File: config.mk
export PLATFORM = ihp-sg13g2
export DESIGN_NAME = muldiv_unit
export DESIGN_NICKNAME = d
export VERILOG_FILES = /design/src/rtl/muldiv_unit.sv
export SDC_FILE = /design/constraint.sdc
export NUM_CORES = 1
export LEC_CHECK = 0
export BUFFER_PORTS_ARGS = -buffer_cell sg13g2_buf_2
export CORE_MARGIN = 24
export CORE_UTILIZATION = 55
export DETAILED_ROUTE_END_ITERATION = 10
export GPL_TIMING_DRIVEN = 1
export MAX_ROUTING_LAYER = Metal4
export PLACE_DENSITY = 0.84
export SYNTH_ARGS = -nofsm -noshare
export SYNTH_HDL_FRONTEND = slang
export SYNTH_SLANG_ARGS = --single-unit
File: constraint.sdc
create_clock -name clk -period 2.5 [get_ports clk]
set_input_delay 0.5 -clock clk [delete_from_list [all_inputs] [get_ports clk]]
set_output_delay 0.5 -clock clk [all_outputs]
set_load 0.01 [all_outputs]
File: src/rtl/muldiv_unit.sv
// muldiv_unit
// ---------------------------------------------------------------------------
// Iterative RV32M multiply/divide unit for the execute stage. One operand bit
// is processed per clock, so every operation takes the same 33 cycles from
// acceptance to the done pulse. The outputs have the same shape as the
// register bank write port, so they can drive it directly.
//
// Ports:
//   clk     in   1  rising-edge clock
//   rst_n   in   1  synchronous active-low reset
//   start   in   1  request, only honoured while idle
//   funct3  in   3  M-extension operation select
//   op_a    in  32  rs1 value
//   op_b    in  32  rs2 value
//   rd_in   in   5  destination register index
//   busy    out  1  unit is working; the issuing stage must stall
//   done    out  1  one-cycle pulse, result/rd_out valid
//   result  out 32  write-back data (wd3)
//   rd_out  out  5  write-back index (a3)
//   we      out  1  write enable (we3), suppressed for x0
// ---------------------------------------------------------------------------
module muldiv_unit (
  input  logic        clk,
  input  logic        rst_n,
  input  logic        start,
  input  logic [2:0]  funct3,
  input  logic [31:0] op_a,
  input  logic [31:0] op_b,
  input  logic [4:0]  rd_in,
  output logic        busy,
  output logic        done,
  output logic [31:0] result,
  output logic [4:0]  rd_out,
  output logic        we
);

  typedef enum logic [1:0] {
    IDLE = 2'd0,
    CALC = 2'd1,
    FIX  = 2'd2,
    DONE = 2'd3
  } state_t;

  state_t      state_q, state_d;
  logic [5:0]  cnt_q, cnt_d;
  logic [2:0]  f3_q, f3_d;
  logic [31:0] opa_q, opa_d;
  logic [31:0] opb_q, opb_d;
  logic [4:0]  rd_q, rd_d;
  logic        signa_q, signa_d;
  logic        signb_q, signb_d;
  logic [31:0] amag_q, amag_d;
  logic [31:0] bmag_q, bmag_d;
  logic [63:0] acc_q, acc_d;
  logic        busy_q, busy_d;
  logic        done_q, done_d;
  logic        we_q, we_d;
  logic [31:0] result_q, result_d;
  logic [4:0]  rdout_q, rdout_d;

  // Operand signedness of the incoming request.
  logic        inASigned, inBSigned;
  logic        inANeg, inBNeg;
  logic [31:0] inAMag, inBMag;

  assign inASigned = (funct3 != 3'b011) && (funct3 != 3'b101) && (funct3 != 3'b111);
  assign inBSigned = inASigned && (funct3 != 3'b010);
  assign inANeg    = inASigned & op_a[31];
  assign inBNeg    = inBSigned & op_b[31];
  assign inAMag    = inANeg ? (~op_a + 32'd1) : op_a;
  assign inBMag    = inBNeg ? (~op_b + 32'd1) : op_b;

  // Multiply step: acc holds {partial product high, remaining multiplier}.
  // The multiplicand is added into the upper half when the current
  // multiplier bit is set, then the whole register shifts right by one.
  logic [32:0] mulSum;
  logic [63:0] mulNext;

  assign mulSum  = {1'b0, acc_q[63:32]} + (acc_q[0] ? {1'b0, amag_q} : 33'd0);
  assign mulNext = {mulSum, acc_q[31:1]};

  // Restoring divide step: acc holds {partial remainder, dividend/quotient}.
  // The next dividend bit shifts into the remainder; if the divisor fits it
  // is subtracted and a 1 shifts into the quotient end.
  logic [32:0] divTrial, divDiff;
  logic        divFits;
  logic [63:0] divNext;

  assign divTrial = {acc_q[63:32], acc_q[31]};
  assign divDiff  = divTrial - {1'b0, bmag_q};
  assign divFits  = (divTrial >= {1'b0, bmag_q});
  assign divNext  = {(divFits ? divDiff[31:0] : divTrial[31:0]), acc_q[30:0], divFits};

  // Sign correction and result selection, consumed in FIX.
  logic [63:0] prodFix;
  logic [31:0] quotFix, remFix;
  logic        divByZero, divOverflow;
  logic [31:0] fixResult;

  assign prodFix     = (signa_q ^ signb_q) ? (~acc_q + 64'd1) : acc_q;
  assign quotFix     = (signa_q ^ signb_q) ? (~acc_q[31:0] + 32'd1) : acc_q[31:0];
  assign remFix      = signa_q ? (~acc_q[63:32] + 32'd1) : acc_q[63:32];
  assign divByZero   = (opb_q == 32'd0);
  assign divOverflow = (opa_q == 32'h8000_0000) && (opb_q == 32'hFFFF_FFFF);

  // Divide-by-zero and signed overflow bypass the iterated result; the
  // iteration still runs so the latency stays fixed.
  always_comb begin
    fixResult = 32'd0;
    case (f3_q)
      3'b000:  fixResult = prodFix[31:0];
      3'b001,
      3'b010,
      3'b011:  fixResult = prodFix[63:32];
      3'b100:  fixResult = divByZero ? 32'hFFFF_FFFF :
                           divOverflow ? 32'h8000_0000 : quotFix;
      3'b101:  fixResult = divByZero ? 32'hFFFF_FFFF : quotFix;
      3'b110:  fixResult = divByZero ? opa_q :
                           divOverflow ? 32'd0 : remFix;
      default: fixResult = divByZero ? opa_q : remFix;
    endcase
  end

  // Next-state and datapath logic. Everything holds by default; each state
  // only overrides what it changes.
  always_comb begin
    state_d  = state_q;
    cnt_d    = cnt_q;
    f3_d     = f3_q;
    opa_d    = opa_q;
    opb_d    = opb_q;
    rd_d     = rd_q;
    signa_d  = signa_q;
    signb_d  = signb_q;
    amag_d   = amag_q;
    bmag_d   = bmag_q;
    acc_d    = acc_q;
    done_d   = 1'b0;
    we_d     = 1'b0;
    result_d = result_q;
    rdout_d  = rdout_q;

    case (state_q)
      IDLE: begin
        if (start) begin
          f3_d    = funct3;
          opa_d   = op_a;
          opb_d   = op_b;
          rd_d    = rd_in;
          signa_d = inANeg;
          signb_d = inBNeg;
          amag_d  = inAMag;
          bmag_d  = inBMag;
          acc_d   = funct3[2] ? {32'd0, inAMag} : {32'd0, inBMag};
          cnt_d   = 6'd0;
          state_d = CALC;
        end
      end

      CALC: begin
        acc_d = f3_q[2] ? divNext : mulNext;
        cnt_d = cnt_q + 6'd1;
        if (cnt_q == 6'd31) begin
          state_d = FIX;
        end
      end

      FIX: begin
        result_d = fixResult;
        rdout_d  = rd_q;
        done_d   = 1'b1;
        we_d     = (rd_q != 5'd0);
        state_d  = DONE;
      end

      DONE: begin
        state_d = IDLE;
      end

      default: begin
        state_d = IDLE;
      end
    endcase

    busy_d = (state_d != IDLE);
  end

  // State and datapath registers; reset wins over any request on the same edge.
  always_ff @(posedge clk) begin
    if (!rst_n) begin
      state_q  <= IDLE;
      cnt_q    <= 6'd0;
      f3_q     <= 3'd0;
      opa_q    <= 32'd0;
      opb_q    <= 32'd0;
      rd_q     <= 5'd0;
      signa_q  <= 1'b0;
      signb_q  <= 1'b0;
      amag_q   <= 32'd0;
      bmag_q   <= 32'd0;
      acc_q    <= 64'd0;
      busy_q   <= 1'b0;
      done_q   <= 1'b0;
      we_q     <= 1'b0;
      result_q <= 32'd0;
      rdout_q  <= 5'd0;
    end else begin
      state_q  <= state_d;
      cnt_q    <= cnt_d;
      f3_q     <= f3_d;
      opa_q    <= opa_d;
      opb_q    <= opb_d;
      rd_q     <= rd_d;
      signa_q  <= signa_d;
      signb_q  <= signb_d;
      amag_q   <= amag_d;
      bmag_q   <= bmag_d;
      acc_q    <= acc_d;
      busy_q   <= busy_d;
      done_q   <= done_d;
      we_q     <= we_d;
      result_q <= result_d;
      rdout_q  <= rdout_d;
    end
  end

  assign busy   = busy_q;
  assign done   = done_q;
  assign we     = we_q;
  assign result = result_q;
  assign rd_out = rdout_q;

endmodule

==> summary.txt, run 1 <==
Timing
  – Number of pins exceeding their max-slew limit in the final report: 0
  – Rel. slew slack: 74.0%
  – Period utilization: 101%
  – Summed negative setup slack over all endpoints: -0.0500 ns
  – Min Clock Period, post-route: 2.53 ns
  – Layout Skew: 0.0109 ns
  – Max Clock Freq: 395 MHz
  – Final setup margin: -0.0285 ns
  – Setup repair after global routing missed its margin: true
  – Post-Route Hold Slack: 0.300 ns
  – Hold Violations, Final: 0
  – Final count of negative-setup-slack endpoints: 2
  – Max-fanout violation count: 0
  – Worst Max-Slew Pin Slew: 0.652 ns

Floorplan
  – Area of the core: 65400 µm²
  – Vertical extent of the die: 307 µm
  – Number of core rows: 67
  – Initial core utilization: 56.2%
  – Die Width: 307 µm
  – Die ar.: 94000 µm²
  – I/O pins: 115
  – # Taps: 0

Setup path
  – Worst R2R Start: acc_q[34]
  – Cell-by-cell listing of the critical path: or4_1 -> or3_1 -> nor3_2 -> nand4_1 -> buf_2 -> or4_1 -> or3_2 -> or3_1 -> buf_1 -> o21ai_1 -> xnor2_1 -> a221oi_1 -> nor2_1
  – Standard cell with the maximum stage delay on the critical path: a221oi_1
  – Classification of the worst setup path: reg -> reg
  – Peak per-stage delay on the critical path: 0.30 ns
  – Critical path required time: 2.68 ns
  – Flop2flop setup slack: -0.03 ns
  – Delay-heaviest family, CP: simple AND/OR/NAND/NOR gates
  – Crit start category: register
  – Cell depth of the worst flop-to-flop path: 13
  – Worst setup EP type: register
  – Buffering stage count on the worst path with inverters included: 2
  – WP depth: 13
  – Crit-path max FO: 8
  – Crit path to: result[30]
  – Crit Reg-Reg Endpoint: result[30]
  – Worst path arrival time: 2.70 ns
  – Launching element of the worst setup path: acc_q[34]

Clock tree
  – Buffers from clock root to sink, at most: 3
  – Clock slew at reported path FFs: 0.03 ns
  – Cell at the root of the clock tree: buf_8
  – Total number of clock tree sinks: 248
  – Clock tree from TritonCTS: done
  – Worst-Skew Late Latency: 0.31 ns
  – Maximum level of the CTS H-tree: 3
  – Clock buffers created by TritonCTS: 40

Layout
  – Number of nets in the layout: 3358
  – Share of layout cells above drive strength 1: 9.26%
  – # diodes: 0
  – FILL cells: 3216
  – Top library cells by usage in the layout, fill and taps aside: buf_1 (400), nor2_1 (346), o21ai_1 (283), a21oi_1 (250), tiehi (248)
  – Final instance area: 42500 µm²
  – Synthesis-to-layout area growth: 15.5%
  – Footprint of the flip-flops and latches: 12200 µm²
  – Area of the multi-input gates: 21500 µm²
  – Leading cell type in the layout, fill and taps excluded: buf_1

Synth
  – Number of different library cells in the post-synthesis netlist: 38
  – Warnings, synthesis: 1
  – Synth Area per Inst: 13.2 µm²
  – Cell accounting for the most synthesized area: dfrbpq_1
  – Synth Flop Type: dfrbpq_1
  – Synth Cell Area: 36800 µm²
  – Synthesized flop and latch total: 248
  – Share of the synthesized area in the top cell type: 33.0%
  – Area contributors post-synth: dfrbpq_1 (33%), xnor2_1 (7.8%), nor2_1 (7.1%)
  – Post-synthesis instance total: 2776
  – Fraction of the yosys area taken by sequential cells: 33.0%

Placement
  – Last weighted congestion value of the routability-driven placer: 0.735
  – Dpl ws: -0.407 ns
  – Post-detailed-placement half-perimeter wirelength: 85.9 mm
  – Port-buffer cells: 114
  – Standard cell area after detailed placement: 39900 µm²

Route
  – Routed wire length: 107 mm
  – Router iterations before antenna repair: 5
  – Total Metal4 wirelength after detailed routing: 13.7 mm
  – Routed length per instance: 32.5 µm
  – Per-cell via count in the routed design: 6.84
  – Number of nets with antenna violations after detailed routing: 0
  – Post-detailed-route DRC marker count: 0
  – DRT iter0 DRCs: 2355
  – Length of routed wiring on Metal2: 45.7 mm
  – DR WL Metal3: 47.2 mm
  – Number of vias after detailed routing: 22457

Power and ir drop
  – Total power draw: 0.0110 W
  – Total power density per cell area: 259 nW/µm²
  – Leakage: 1690 nW
  – Peak VDD IR: 10.2 mV

Global routing
  – Global-route wire length before repair: 155 mm
  – Grt total ovfl: 0
  – Pin count of the biggest net entering global routing: 9
  – Number of global-route vias before repair: 20608
  – Number of antenna violations at the first check in global routing: 0
  – Total global routing track utilization: 19.6%

Status
  – Status: complete, but fails checks
  – Violated checks: negative setup slack

Min path
  – Type of the most critical hold path: reg -> reg

Job
  – Count of maximum capacitance violations: 0
==> through the flow <==
| step | cells | util, % |
|---|---|---|
| 2_1_floorplan | 3023 | - |
| 3_3_place_gp | 3189 | 61.0 |
| 3_5_place_dp | 3189 | 61.0 |
| 4_1_cts | 3235 | 63.7 |
| 5_1_grt | 3282 | 64.9 |
| 6_report | 3282 | 64.9 |
==> how the worst min path moves through the flow <==
| stage | from | endpoint | slack, ns | cells past startpoint |
|---|---|---|---|---|
| final | rd_out[3] | rd_out[3] | 0.30 | 2 |
| after global routing | rd_out[0] | rd_out[0] | 0.32 | 2 |
| after CTS | rd_out[3] | rd_out[3] | 0.30 | 2 |
| after detailed placement | rd_out[3] | rd_out[3] | 0.30 | 2 |
| after global placement | bmag_q[29] | bmag_q[29] | 0.29 | 2 |
| after floorplan | bmag_q[5] | bmag_q[5] | 0.28 | 2 |
==> logic make-up (layout without fill, tap and decap cells) <==
group | count (synthesis) | in the layout | synth area share (%)
and+or+nand+nor | 1028 | 1028 | 23.9
DFF | 248 | 248 | 33.0
buffers and inverters | 449 | 708 | 9.35
muxes | 87 | 87 | 4.29
other | 1 | 248 | 0.0197
AOI/OAI and AO/OA | 696 | 696 | 18.9
xor gates and xnor gates | 267 | 267 | 10.5
==> metal layers <==
layer   share of wire, %  GRT usage [%]
Metal2                43           33.6
Metal3                44           22.4
Metal5                 0              -
Metal4                13           2.12
==> tightest hold or removal path, cell delays in order, from the launching register on <==
cell and delay, ns:
dfrbpq_1 0.18, nand2_1 0.03, a21oi_1 0.05
==> registers in the layout, indices dropped and copies added, names as in the netlist <==
signal and cells:
bmag_q 31, acc_q 64, rd_out 5, done 1, amag_q 31, cnt_q 6
rd_q 5, busy 1, f3_q 3, we 1, opb_q 32, result 32
opa_q 32, signb_q 1, signa_q 1, state_q 2
==> Yosys cell counts (41+ instances only) <==
cell type,number
mux2_1,87
a21oi_1,260
o21ai_1,283
nand2b_1,41
nand2_1,195
nor3_1,101
buf_1,290
a221oi_1,79
nor2_1,362
inv_1,87
dfrbpq_1,248
and2_1,89
nand3_1,46
xnor2_1,198
a22oi_1,45
xor2_1,69
==> layout make-up <==
class / instances / share of cell area [%]
tie: 248 / 4.24
inverter: 91 / 1.20
sequential: 248 / 28.6
timing repair buffer: 576 / 11.4
multi-input combinational: 2078 / 50.6
clock buffer: 41 / 3.92
==> where the power goes <==
group | total, W | internal (W) | switching (W)
Clock | 0.00338 | 0.00212 | 0.00125
Sequential | 0.00586 | 0.00565 | 0.000207
Combinational | 0.00177 | 0.000665 | 0.00110
==> what timing repair did <==
item,4_1_cts,5_1_grt
resized for setup,16,82
setup buffers,5,47
pin swaps,11,81
gates cloned,0,0
setup endpoints to repair,22,52
hold buffers,0,0
Power figures use the tool's default switching activity.
==> run 2, diff against run 1 <==
PLACE_DENSITY = 0.81   (was 0.84)
clock period = 3.05 ns   (was 2.5 ns; I/O delays follow)
==> run 2 against run 1 <==
Effect of this change:
- the flow now finishes without violations
- register-to-register slack gained 0.20 ns
- combinational power shrank 25%
- final area shrank 4.8%
- global-route usage fell by 0.52 points
- sequential power is 18% lower
- total power fell by 19%
- flip-flop and latch count unchanged
- cell count is 5.4% lower
- first-iteration DRC count fell by 4.4%
- critical endpoint is now result[24]
- largest power group unchanged
==> summary.txt, run 2 (synthesis gave the netlist of run 1 again) <==
Status
  – Status: completed (was complete, but fails checks)

Route
  – Router iterations before antenna repair: 5 (unchanged)
  – Routed wire length: 101 mm (was 107 mm)
  – Post-detailed-route DRC marker count: 0 (unchanged)
  – DRT iter0 DRCs: 2252 (was 2355)
  – Number of nets with antenna violations after detailed routing: 0 (unchanged)
  – Routed length per instance: 32.7 µm (was 32.5 µm)
  – Per-cell via count in the routed design: 6.86 (was 6.84)
  – Number of vias after detailed routing: 21300 (was 22457)

Global routing
  – Number of global-route vias before repair: 19985 (was 20608)
  – Grt total ovfl: 0 (unchanged)
  – Total global routing track utilization: 19.1% (was 19.6%)
  – Global-route wire length before repair: 150 mm (was 155 mm)
  – Number of antenna violations at the first check in global routing: 0 (unchanged)
  – Pin count of the biggest net entering global routing: 9 (unchanged)

Timing
  – Worst Max-Slew Pin Slew: 0.703 ns (was 0.652 ns)
  – Number of pins exceeding their max-slew limit in the final report: 0 (unchanged)
  – Period utilization: 94.3% (was 101%)
  – Layout Skew: 0.0177 ns (was 0.0109 ns)
  – Final count of negative-setup-slack endpoints: 0 (was 2)
  – Setup repair after global routing missed its margin: true (unchanged)
  – Hold Violations, Final: 0 (unchanged)
  – Max Clock Freq: 348 MHz (was 395 MHz)
  – Rel. slew slack: 71.9% (was 74.0%)
  – Post-Route Hold Slack: 0.306 ns (was 0.300 ns)
  – Max-fanout violation count: 0 (unchanged)
  – Min Clock Period, post-route: 2.88 ns (was 2.53 ns)
  – Summed negative setup slack over all endpoints: 0 ns (was -0.0500 ns)

Setup path
  – Worst path arrival time: 3.06 ns (was 2.70 ns)
  – Standard cell with the maximum stage delay on the critical path: or4_1 (was a221oi_1)
  – Critical path required time: 3.24 ns (was 2.68 ns)
  – Cell-by-cell listing of the critical path: or4_1 -> nor4_2 -> and4_1 -> nand3_1 -> nor3_2 -> nor2b_1 -> nand4_1 -> nor2_2 -> buf_1 -> nand2b_2 -> o21ai_1 -> xnor2_1 -> a221oi_1 -> nor2_1 (was or4_1 -> or3_1 -> nor3_2 -> nand4_1 -> buf_2 -> or4_1 -> or3_2 -> or3_1 -> buf_1 -> o21ai_1 -> xnor2_1 -> a221oi_1 -> nor2_1)
  – Crit Reg-Reg Endpoint: result[24] (was result[30])
  – Worst setup EP type: register (unchanged)
  – Classification of the worst setup path: reg -> reg (unchanged)
  – Cell depth of the worst flop-to-flop path: 14 (was 13)
  – Worst R2R Start: acc_q[0] (was acc_q[34])
  – Launching element of the worst setup path: acc_q[0] (was acc_q[34])
  – Crit path to: result[24] (was result[30])
  – Crit-path max FO: 8 (unchanged)
  – Flop2flop setup slack: 0.17 ns (was -0.03 ns)
  – Crit start category: register (unchanged)
  – Peak per-stage delay on the critical path: 0.29 ns (was 0.30 ns)

Power and ir drop
  – Sw frac: 23.0% (was 23.3%)
  – Leakage: 1760 nW (was 1690 nW)
  – Internal power consumption: 0.00686 W (was 0.00844 W)
  – Clk network pwr share: 31.1% (was 30.7%)
  – Peak VDD IR: 10.1 mV (was 10.2 mV)
  – Total power density per cell area: 220 nW/µm² (was 259 nW/µm²)
  – Sequential Power Share: 54.1% (was 53.2%)
  – Combinational cell fraction of total power: 14.8% (was 16.1%)
  – NetSw: 0.00205 W (was 0.00256 W)

Clock tree
  – Maximum level of the CTS H-tree: 3 (unchanged)
  – Clock buffers created by TritonCTS: 40 (unchanged)
  – Total number of clock tree sinks: 248 (unchanged)
  – Cell at the root of the clock tree: buf_8 (unchanged)
  – Buffers from clock root to sink, at most: 3 (unchanged)
  – Worst-Skew Late Latency: 0.31 ns (about the same)
  – Clock tree from TritonCTS: done (unchanged)
  – Clock slew at reported path FFs: 0.03 ns (about the same)

Floorplan
  – Number of core rows: 67 (unchanged)
  – # Taps: 0 (unchanged)
  – I/O pins: 115 (unchanged)
  – Die ar.: 94000 µm² (unchanged)
  – Vertical extent of the die: 307 µm (unchanged)
  – Initial core utilization: 56.2% (unchanged)
  – Die Width: 307 µm (unchanged)
  – Area of the core: 65400 µm² (unchanged)

Layout
  – Share of layout cells above drive strength 1: 6.15% (was 9.26%)
  – Cell Count, Final, Fillers Out: 3105 (was 3282)
  – Number of nets in the layout: 3181 (was 3358)
  – Synthesis-to-layout area growth: 9.99% (was 15.5%)
  – Area of the multi-input gates: 21200 µm² (was 21500 µm²)
  – Register with the highest flop count: acc_q (unchanged)
  – Leading cell type in the layout, fill and taps excluded: nor2_1 (was buf_1)
  – Final instance area: 40500 µm² (was 42500 µm²)
  – Top library cells by usage in the layout, fill and taps aside: nor2_1 (362), o21ai_1 (283), buf_1 (273), a21oi_1 (259) (was buf_1 (400), nor2_1 (346), o21ai_1 (283), a21oi_1 (250), tiehi (248))
  – FILL cells: 3481 (was 3216)
  – Post-route core utilization: 61.8% (was 64.9%)
  – # diodes: 0 (unchanged)
  – Largest register FFs: 64 (unchanged)
  – Footprint of the flip-flops and latches: 12100 µm² (was 12200 µm²)

Job
  – Count of maximum capacitance violations: 0 (unchanged)

Placement
  – Last weighted congestion value of the routability-driven placer: 0.713 (was 0.735)
  – Standard cell area after detailed placement: 38700 µm² (was 39900 µm²)
  – Number of cells in the design after placement: 3055 (was 3189)
  – Post-detailed-placement half-perimeter wirelength: 83.6 mm (was 85.9 mm)
  – Port-buffer cells: 114 (unchanged)

Min path
  – Type of the most critical hold path: reg -> reg (unchanged)
==> run 2: per-stage QoR <==
stage	worst slack [ns]	total power, W
CTS	0.138	0.00883
global route	-0.0227	0.00913
floorplan	0.526	0.00571
global placement	0.107	0.00606
detailed placement	0.0699	0.00611
finish	0.173	0.00891
==> run 2: area by class of cell <==
cell class | instances | area share [%]
flip-flops and latches | 248 | 30.0
clock buffers | 41 | 4.11
tie cells | 248 | 4.45
inverters | 91 | 1.24
repair buffers | 399 | 7.75
multi-input cells | 2078 | 52.4
==> run 2: how the worst min path moves through the flow <==
stage | slack (ns) | cells after the start | to | from
2_1_floorplan | 0.28 | 2 | bmag_q[5] | bmag_q[5]
3_3_place_gp | 0.29 | 2 | rd_out[3] | rd_out[3]
3_5_place_dp | 0.29 | 2 | bmag_q[29] | bmag_q[29]
4_1_cts | 0.30 | 2 | bmag_q[29] | bmag_q[29]
5_1_grt | 0.32 | 2 | bmag_q[29] | bmag_q[29]
6_report | 0.31 | 2 | bmag_q[29] | bmag_q[29]
==> run 2: power groups by stage <==
stage          Combinational [W]  Clock (W)  Sequential [W]
2_1_floorplan            0.00101          0         0.00470
3_3_place_gp             0.00122          0         0.00484
3_5_place_dp             0.00126          0         0.00485
4_1_cts                  0.00127    0.00275         0.00481
5_1_grt                  0.00142    0.00288         0.00483
6_report                 0.00132    0.00277         0.00482
==> run 2: critical path: cells and delay by family, from the launching register on <==
family          cells  cell delay [ns]
simple gates       10             1.92
flops               1             0.25
buf+inv             1             0.15
xor+xnor            1             0.09
compound gates      2             0.35
==> run 2: repair_timing <==
item	4_1_cts	5_1_grt
hold buffers	0	0
setup buffers	0	9
gates resized for setup	0	3
setup endpoints to repair	0	27
==> run 2: routing by layer <==
metal	GRT usage (%)	routed length [µm]	vias to the layer above
Metal1	-	-	9958
Metal3	22.4	46100	1493
Metal4	1.60	10700	0
Metal5	-	0	-
Metal2	32.5	44700	9849
